### config.mk
export PLATFORM = asap7
export DESIGN_NAME = btn_filter
export DESIGN_NICKNAME = d
export VERILOG_FILES = /design/src/rtl/btn_filter.sv
export SDC_FILE = /design/constraint.sdc
export NUM_CORES = 1
export LEC_CHECK = 0
export ABC_AREA = 1
export BUFFER_PORTS_ARGS = -buffer_cell BUFx2_ASAP7_75t_R
export CAP_MARGIN = 20
export CORE_ASPECT_RATIO = 1.2
export CORE_UTILIZATION = 50
export CORNER = BC
export CTS_BUF_LIST = BUFx8_ASAP7_75t_R
export DETAILED_ROUTE_END_ITERATION = 7
export PLACE_DENSITY = 0.79
export SLEW_MARGIN = 20
export SYNTH_ARGS = -nofsm -noshare
export SYNTH_HDL_FRONTEND = slang
export SYNTH_SLANG_ARGS = --single-unit
### constraint.sdc
# times in ps, capacitances in fF
create_clock -name clk -period 430 [get_ports clk]
set_input_delay 21.5 -clock clk [delete_from_list [all_inputs] [get_ports clk]]
set_output_delay 21.5 -clock clk [all_outputs]
set_load 1 [all_outputs]
### src/rtl/btn_filter.sv
// btn_filter: debounces a pre-synchronized button level and reports press, release and long-press events.
// Latency: press/release become visible on the edge that samples the STABLE_CYCLES-th consecutive equal level.
// Backpressure: none; outputs are free-running registered levels and one-cycle pulses.
//
// Ports:
//   clk           - single clock, all state updates on its rising edge
//   rst_n         - asynchronous active-low reset
//   btn_sync      - button level, already synchronized to clk
//   btn_level     - debounced button level
//   press_pulse   - one-cycle pulse per qualified press
//   release_pulse - one-cycle pulse per qualified release
//   long_press    - one-cycle pulse once a press has been held LONG_CYCLES cycles
//
// Optional feature: define BTN_FILTER_LONG_PRESS_EN to build the long-press counter;
// without it long_press is tied low and no long counter exists.
module btn_filter #(
    parameter int STABLE_CYCLES = 1000000,
    parameter int LONG_CYCLES   = 100000000
) (
    input  logic clk,
    input  logic rst_n,
    input  logic btn_sync,
    output logic btn_level,
    output logic press_pulse,
    output logic release_pulse,
    output logic long_press
);

    localparam int CW = $clog2(STABLE_CYCLES + 1);
    localparam logic [CW-1:0] CNT_LAST = CW'(STABLE_CYCLES - 1);

    typedef enum logic [1:0] {
        IDLE,
        PRESS_WAIT,
        HELD,
        RELEASE_WAIT
    } state_t;

    state_t        state;
    logic [CW-1:0] count;

    // Qualifying edges: the sample on this edge must still match the level being
    // qualified, so a level change on the qualifying edge falls into the abort path.
    logic press_qual;
    logic release_qual;

    assign press_qual   = (state == PRESS_WAIT)   &&  btn_sync && (count == CNT_LAST);
    assign release_qual = (state == RELEASE_WAIT) && !btn_sync && (count == CNT_LAST);

    always_ff @(posedge clk or negedge rst_n) begin
        if (!rst_n) begin
            state         <= IDLE;
            count         <= '0;
            btn_level     <= 1'b0;
            press_pulse   <= 1'b0;
            release_pulse <= 1'b0;
        end else begin
            press_pulse   <= 1'b0;
            release_pulse <= 1'b0;
            case (state)
                IDLE: begin
                    if (btn_sync) begin
                        state <= PRESS_WAIT;
                        count <= CW'(1);
                    end
                end
                PRESS_WAIT: begin
                    if (!btn_sync) begin
                        state <= IDLE;
                        count <= '0;
                    end else if (press_qual) begin
                        state       <= HELD;
                        count       <= '0;
                        btn_level   <= 1'b1;
                        press_pulse <= 1'b1;
                    end else begin
                        count <= count + CW'(1);
                    end
                end
                HELD: begin
                    if (!btn_sync) begin
                        state <= RELEASE_WAIT;
                        count <= CW'(1);
                    end
                end
                RELEASE_WAIT: begin
                    if (btn_sync) begin
                        // Glitch during release: fall back to held, level stays high.
                        state <= HELD;
                        count <= '0;
                    end else if (release_qual) begin
                        state         <= IDLE;
                        count         <= '0;
                        btn_level     <= 1'b0;
                        release_pulse <= 1'b1;
                    end else begin
                        count <= count + CW'(1);
                    end
                end
                default: begin
                    state <= IDLE;
                    count <= '0;
                end
            endcase
        end
    end

`ifdef BTN_FILTER_LONG_PRESS_EN
    localparam int LW = $clog2(LONG_CYCLES + 1);
    localparam logic [LW-1:0] LONG_MAX = LW'(LONG_CYCLES);

    logic [LW-1:0] long_count;

    // Counts cycles spent held (including release qualification); it saturates at
    // LONG_CYCLES so the pulse fires once per press.
    always_ff @(posedge clk or negedge rst_n) begin
        if (!rst_n) begin
            long_count <= '0;
            long_press <= 1'b0;
        end else begin
            long_press <= 1'b0;
            if (press_qual || release_qual) begin
                long_count <= '0;
            end else if (((state == HELD) || (state == RELEASE_WAIT)) && (long_count < LONG_MAX)) begin
                long_count <= long_count + LW'(1);
                if (long_count == LONG_MAX - LW'(1)) begin
                    long_press <= 1'b1;
                end
            end
        end
    end
`else
    assign long_press = 1'b0;
`endif

endmodule

Word-level counts from Yosys, hierarchy flattened:

Index checks and enable logic that the tools add are counted.

* add/sub/neg operators: 1
* equal/unequal tests: 12
* multiplexer cells: 25
* reductions and logical operators: 10

Operators with widths (number)
* 20-bit two-way mux: 6
* 20-bit case mux with 4 select lines: 1
* 20-bit by 1-bit adder with 20-bit output, second input constant: 1
* 20-bit equality test, second input constant: 1
* 2-bit two-way mux: 6
* 2-bit != test, second input constant: 6
* 1-bit two-way mux: 10
* 2-bit case mux with 4 select lines: 1
* 3-bit != test, second input constant: 2
* 5-bit AND reduction: 1
* 2-bit equality test, second input constant: 2
* 1-bit logical AND: 4
* 4-bit AND reduction: 1
* 2-bit by 1-bit equality test with 1-bit output, second input constant: 1
* 2-bit logical NOT: 1
* 1-bit case mux with 2 select lines: 1
* 2-bit AND reduction: 1
* 2-bit nonzero test: 1
* 1-bit logical NOT: 1

* bits in registers: 25
* input port bits: 3
* output and inout port bits: 4
* word-level logic and storage cells: 53

Longest topological paths before layout:

Gate-level depths: netlist of run 1.

* depth in word-level cells: 6
* gate-level depth with buffers: 9
* depth with buffers taken out: 8

Least setup slack after synthesis of run 1:

OpenSTA, ideal clock, no wires.

* path kind: flip-flop to flip-flop
* start: register count[17]
* end: register count[5]
* setup time: 15.7 ps
* arrival: 176.6 ps
* data required time: 414.3 ps
* slack: 237.7 ps
* cell stages (with the launch flop): 10
* buffers on the path: 1
* period minus slack after synthesis: 192.3 ps
* path through: DFFASRHQNx1 NOR2x2 INVx1 NOR2x1 NAND2x1 NOR2x2 AOI21x1 INVx4 BUFx12f OAI22x1

* word-level cells in the longest chain between the ends: 5
* elaborated cells on any way between the ends: 8
* classes of those cells: eq/ne: 1; mux: 5; reduce/logical: 2

Ends and longest elaborated chain
* start: declaration: line 40 `logic [CW-1:0] count;`
* start signal: assignment: line 77 `count <= count + CW'(1);`
* start signal: assignment: line 97 `count <= count + CW'(1);`
* 20-bit equality test (*): line 47, 48
* 1-bit logical AND (on tied branches): line 48, 47
* 20-bit two-way mux (on tied branches): line 91, 71
* 20-bit two-way mux (on tied branches): line 87, 68
* 20-bit case mux with 4 select lines (*): line 60 `case (state)`

Every way passes the cells marked *; elsewhere a longest branch is shown, timed or not.
A chain may end at the register's enable or synchronous reset.

Worst setup path in the final report of run 1:

* start: register count[0]
* end: register count[12]

* word-level cells in the longest chain between the ends: 5
* elaborated cells on any way between the ends: 9
* classes of those cells: add/sub: 1; eq/ne: 1; mux: 5; reduce/logical: 2

Ends and longest elaborated chain (line)
* branches (longest 4 deep; another with 20-bit by 1-bit adder with 20-bit output)
* 20-bit case mux with 4 select lines (*): 60

Mark *: on every way between the ends.

==> metrics.csv, run 1 <==
metric,value,unit
status,"complete, no violations",
die footprint,86.5,um^2
PostCTS Resize Cnt,0,
crit path max-delay cell type,DFFASRHQNx1,
Slew HR,0.742,
vias per inst,5.64,
drt drc,0,
root buf cell,BUFx8,
CP peak stage delay,56,ps
Detail Placement HPWL,293,um
Crit. End Element,flip-flop,
WL M4,20,um
die height,9.99,um
setup_tns,0,ps
core area,51.6,um^2
CP required,451,ps
share of cells above drive strength 1,0.205,
"Avg Cell Area, Syn",0.138,um^2
routed wl M3,204,um
Yosys cell types,33,
Leakage,13.6,nW
Buffers on Ports,5,
Top Ports,7,
Setup-failing EPs final,0,
cts bufs inserted,3,
TritonCTS clock tree,built,
M2 Wirelength,141,um
synth warn,1,
crit path kind,reg2reg,
Core Rows,29,
nets,224,
crit start category,flip-flop,
Slew @ Worst Pin,82.7,ps
die width,8.66,um
overall power,195,uW
WL/cell,1.34,um
first-pass GRT wire length,656,um
Clock Latency Late Sink,35,ps
Cell Pwr Density,6640,mW/mm^2
Clock H-tree levels,1,
via count,1568,
"Top cell by count, worst path",NOR2x2,
Crit Reg-Reg Startpoint,count[0],
post-synthesis sequential area ratio,0.356,
vias in the first global route,1487,
FMAX,4600,MHz
area delta synth->final,10.5,%
TritonRoute pass-1 iters,2,
Clock Sinks,25,
CP arrival,238,ps
worst clock skew,2.04,ps
min Tclk post-route,217,ps
gpl congestion,0.505,
Hold Startpoint,btn_sync,
WL final,372,um
Final Max Slew Viols,0,
diode count,0,
Placed Cells,273,
footprint of the multi-input gates,14.6,um^2
DR iter-0 viols,17,
largest fanout on the critical path,11,
synthesized area,26.6,um^2
"CTS clk-pin slew, worst paths",14,ps
crit-path leading delay family,simple AND/OR/NAND/NOR gates,
RSZ-0062 raised after global routing,no,
worst reg2reg setup slack,213,ps
worst hold path class,in2reg,
initial core utilization,0.516,
worst path bufs/invs,1,
largest vdd supply drop,2.13,mV
Clock Path Buffers,2,
cells after synthesis,193,
crit-path cells,"NOR2x2, NAND3x2, NOR2x2, AOI21x1, INVx4, OAI21x1",
Yosys reg bits,25,
DRT antenna net count,0,
post-CTS setup buffer count,0,
max_cap viols,0,
Tcrit/Tclk final,0.506,
Hold Slack,6.06,ps
largest net degree at the start of global routing,26,
sequential standard cell area,9.48,um^2
Fin. Hold Viols,0,
Layout Cells excl Fill,278,
grt ovf,0,
FILL cells,285,
Critical path origin,count[0],
All-Layer GR Usage,0.0571,
[metrics by stage]
| stage | area (um^2) | util | setup WS [ps] |
|---|---|---|---|
| finish | 29.4 | 0.570 | 213 |
| global route | 29.4 | 0.570 | 207 |
| CTS | 29.4 | 0.570 | 216 |
| detailed placement | 28.8 | 0.558 | 218 |
| global placement | 28.8 | 0.558 | 221 |
| floorplan | 27.7 | - | 238 |
[cell type report]
type | count | share of cell area
clock inverter | 1 | 0.00149
clock buffer | 3 | 0.0178
timing repair buffer | 6 | 0.0149
tap | 58 | 0.0575
inverter | 31 | 0.0506
tie | 26 | 0.0387
multi-input combinational | 128 | 0.497
sequential | 25 | 0.322
[worst register-to-register path, stage delays in order (launching register included)]
cell and delay (ps):
DFFASRHQNx1 56, NOR2x2 23, NAND3x2 24, NOR2x2 14, AOI21x1 40, INVx4 28, OAI21x1 19
[synth_stat cells]
library cell	n	share of area
XOR2x2	9	0.054
DFFASRHQNx1	25	0.36
TIEHIx1	1	0.0016
NOR3x1	2	0.012
OA21x2	3	0.012
BUFx2	2	0.0055
NAND2x1	35	0.12
AND4x1	1	0.0038
TIELOx1	1	0.0016
AOI21x1	5	0.022
INVx1	26	0.043
NOR2x2	8	0.044
XNOR2x2	2	0.012
NAND3x1	7	0.042
AND2x2	2	0.0066
BUFx6f	2	0.011
OAI22x1	7	0.038
NOR2x1	20	0.066
BUFx8	1	0.0066
BUFx3	1	0.0033
INVx4	1	0.0033
INVx2	2	0.0044
AO21x1	2	0.0066
AO32x1	1	0.0044
OR4x2	1	0.0044
BUFx12f	1	0.0099
INVx3	2	0.0055
NAND2x2	3	0.016
NAND3x2	1	0.011
AND2x4	1	0.0055
OAI21x1	13	0.057
AND3x1	4	0.013
OR2x2	1	0.0033
[path summary, 6_finish.rpt]
kind | end | cells past startpoint
worst max-delay path | count[12] | 6
worst min-delay path | state[1] | 3
worst max register to register | count[12] | 6
worst min register to register | count[11] | 1
max in group asynchronous | count[14] | 2
min in group asynchronous | count[0] | 2
[registers in the layout, indices dropped and copies added (netlist names)]
register       cells
btn_level          1
count             20
release_pulse      1
state              2
press_pulse        1
[metal layers]
metal  track usage  vias to the layer above  part of all wire
M1               -                      623                 -
M2           0.126                      896              0.38
M3           0.125                       42              0.55
M4          0.0108                        7             0.054
M5          0.0120                        0             0.013
M6               0                        0                 0
M7               0                        -                 0
[layout by cell type, fill, tap and decap left out]
| cell type | n |
|---|---|
| AND2x2 | 2 |
| AND2x4 | 1 |
| AND3x1 | 4 |
| AND4x1 | 1 |
| AO21x1 | 2 |
| AO32x1 | 1 |
| AOI21x1 | 5 |
| BUFx2 | 6 |
| BUFx8 | 3 |
| DFFASRHQNx1 | 25 |
| INVx1 | 27 |
| INVx2 | 2 |
| INVx3 | 2 |
| INVx4 | 1 |
| NAND2x1 | 35 |
| NAND2x2 | 3 |
| NAND3x1 | 7 |
| NAND3x2 | 1 |
| NOR2x1 | 20 |
| NOR2x2 | 8 |
| NOR3x1 | 2 |
| OA21x2 | 3 |
| OAI21x1 | 13 |
| OAI22x1 | 7 |
| OR2x2 | 1 |
| OR4x2 | 1 |
| TIEHIx1 | 25 |
| TIELOx1 | 1 |
| XNOR2x2 | 2 |
| XOR2x2 | 9 |
[kinds of logic (layout without fill, tap and decap cells)]
group           Yosys count  in the layout  share of synthesized area
simple gates             86             86                      0.343
flops                    25             25                      0.356
other cells               2             26                    0.00329
compound gates           31             31                      0.140
xor+xnor                 11             11                     0.0663
buf+inv                  38             41                     0.0920
[power breakdown]
group	switching [mW]	leakage [nW]	internal, mW
Combinational	0.0407	10.5	0.0209
Sequential	0.0124	2.56	0.0622
Clock	0.0267	0.473	0.0323
Total	0.0798	13.6	0.115
[timing repair]
action / 4_1_cts / 5_1_grt
endpoints found under the setup margin: 0 / 0
hold buffers: 1 / 0
hold endpoints to repair: 9 / 0
No activity file was read; power rests on OpenSTA's default activity.
==> run 2: changes to the inputs <==
PLACE_DENSITY = 0.81   (was 0.79)
clock period = 200 ps   (was 430 ps; I/O delays follow)
==> run 2 against run 1 <==
- worst hold slack worse by 4.3 ps
- worst setup slack lost 200 ps
- final area grew 5.8%
- sequential cell count stayed put
- combinational power grew to 2.6 times the previous value
- clock-buffer cell count unchanged
- cell count rose by 6.5%
- die area unchanged
==> metrics.csv, run 2 (synthesis gave the netlist of run 1 again) <==
metric,value,unit,change
"most common cell after layout, fill and taps aside",NAND2x1,,unchanged
max_cap viols,0,,unchanged
All-Layer GR Usage,0.0616,,was 0.0571
via count,1622,,was 1568
Clock Latency Late Sink,36,ps,was 35 ps
RSZ-0062 raised after global routing,no,,unchanged
"CTS clk-pin slew, worst paths",15,ps,was 14 ps
sequential standard cell area,9.48,um^2,unchanged
crit-path cells,"NOR2x2, NAND3x2, NOR2x1, NAND2x1, INVx2, NAND2x1, NAND2x1, AOI21x1",,"was NOR2x2, NAND3x2, NOR2x2, AOI21x1, INVx4, OAI21x1"
crit path kind,reg2reg,,unchanged
Clock H-tree levels,1,,unchanged
Clock Sinks,25,,unchanged
Clock Path Buffers,2,,unchanged
root buf cell,BUFx8,,unchanged
min Tclk post-route,192,ps,was 217 ps
status,"complete, no violations",,unchanged
Hold Slack,1.75,ps,was 6.06 ps
largest vdd supply drop,5.40,mV,was 2.13 mV
Final Max Slew Viols,0,,unchanged
Tcrit/Tclk final,0.958,,was 0.506
nets,242,,was 224
worst clock skew,2.56,ps,was 2.04 ps
WL final,399,um,was 372 um
DR iter-0 viols,6,,was 17
Slew HR,0.807,,was 0.742
PostCTS Resize Cnt,0,,unchanged
Largest regs,"count: 20 flops, state: 2 flops",,unchanged
crit path max-delay cell type,DFFASRHQNx1,,unchanged
largest fanout on the critical path,5,,was 11
"Top cell by count, worst path",NAND2x1,,was NOR2x2
vias per inst,5.48,,was 5.64
crit start category,flip-flop,,unchanged
Fin. Hold Viols,0,,unchanged
core area,51.6,um^2,unchanged
initial core utilization,0.516,,unchanged
setup_tns,0,ps,unchanged
most frequent cells in the layout,"NAND2x1 (35), INVx1 (26), DFFASRHQNx1 (25), TIEHIx1 (25), NOR2x1 (20)",,"was NAND2x1 (35), INVx1 (27), DFFASRHQNx1 (25), TIEHIx1 (25), NOR2x1 (20)"
worst path bufs/invs,1,,unchanged
share of cells above drive strength 1,0.269,,was 0.205
Slew @ Worst Pin,61.8,ps,was 82.7 ps
drt drc,0,,unchanged
footprint of the multi-input gates,14.6,um^2,unchanged
CP peak stage delay,50,ps,was 56 ps
CP required,222,ps,was 451 ps
diode count,0,,unchanged
largest net degree at the start of global routing,16,,was 26
register name with the most flops,count,,unchanged
die footprint,86.5,um^2,unchanged
Detail Placement HPWL,309,um,was 293 um
Leakage,16.0,nW,was 13.6 nW
FILL cells,277,,was 285
Cell Pwr Density,14500,mW/mm^2,was 6640 mW/mm^2
Setup-failing EPs final,0,,unchanged
TritonCTS clock tree,built,,unchanged
FMAX,5220,MHz,was 4600 MHz
gpl congestion,0.510,,was 0.505
grt ovf,0,,unchanged
Crit. End Element,flip-flop,,unchanged
crit-path leading delay family,simple AND/OR/NAND/NOR gates,,unchanged
cts bufs inserted,3,,unchanged
first-pass GRT wire length,684,um,was 656 um
DRT antenna net count,0,,unchanged
WL/cell,1.35,um,was 1.34 um
die width,8.66,um,unchanged
vias in the first global route,1508,,was 1487
Core Rows,29,,unchanged
Buffers on Ports,5,,unchanged
die height,9.99,um,unchanged
Top Ports,7,,unchanged
worst hold path class,in2async,,was in2reg
TritonRoute pass-1 iters,2,,unchanged
Largest register FFs,20,,unchanged
CP arrival,213,ps,was 238 ps
area delta synth->final,16.8,%,was 10.5%
run 2: cell count changes in the layout (fill, tap and decap cells not counted), sizes merged:
| cell | change |
|---|---|
| BUF | +18 |
run 2: what timing repair did:
item | CTS | global route
hold buffers | 4 | 0
setup buffers | 0 | 1
setup endpoints to repair | 0 | 2
endpoints found under the hold margin | 26 | 0
run 2: cell type report:
| cell class | count | area share |
|---|---|---|
| clock buffer | 3 | 0.0169 |
| sequential | 25 | 0.305 |
| timing repair buffer | 24 | 0.0670 |
| multi-input combinational | 128 | 0.470 |
| inverter | 31 | 0.0478 |
| tap | 58 | 0.0544 |
| tie | 26 | 0.0366 |
| clock inverter | 1 | 0.00281 |
run 2: per-layer routing:
layer	GRT usage	wire length, um	part of all wire	up-vias
M6	0	0	0	0
M1	-	-	-	659
M2	0.135	150	0.38	901
M5	0.0140	5	0.013	0
M3	0.135	218	0.55	53
M4	0.0118	25	0.063	9
M7	0	0	0	-
run 2: where the power goes:
part / total [mW] / switching, mW / internal [mW] / leakage [nW]
Combinational: 0.159 / 0.0963 / 0.0625 / 12.9
Clock: 0.136 / 0.0642 / 0.0715 / 0.522
Sequential: 0.155 / 0.0219 / 0.134 / 2.56
Total: 0.450 / 0.182 / 0.268 / 16.0
run 2: worst paths after layout:
path	start	to	slack [ps]	depth (start not counted)
setup / recovery	count[0]	count[13]	8	8
hold / removal	rst_n	count[8]	2	3
setup reg to reg	count[0]	count[13]	8	8
hold reg to reg	count[11]	count[11]	43	1
max in group asynchronous	rst_n	count[18]	152	4
min in group clk	btn_sync	state[1]	5	4
run 2: worst register-to-register path, stage by stage (launching register included):
cell,delay (ps)
DFFASRHQNx1,50
NOR2x2,19
NAND3x2,21
NOR2x1,24
NAND2x1,25
INVx2,12
NAND2x1,10
NAND2x1,8
AOI21x1,9
run 2: per-stage QoR:
| step | instance area [um^2] | setup WS [ps] | util | total power, mW | cells |
|---|---|---|---|---|---|
| 3_3_place_gp | 30.0 | 8.96 | 0.583 | 0.316 | 287 |
| 4_1_cts | 31.0 | 2.72 | 0.600 | 0.453 | 295 |
| 6_report | 31.1 | 8.30 | 0.603 | 0.450 | 296 |
| 2_1_floorplan | 27.7 | 7.68 | - | 0.304 | 217 |
| 3_5_place_dp | 30.0 | 5.96 | 0.583 | 0.317 | 287 |
| 5_1_grt | 31.1 | 0.496 | 0.603 | 0.465 | 296 |
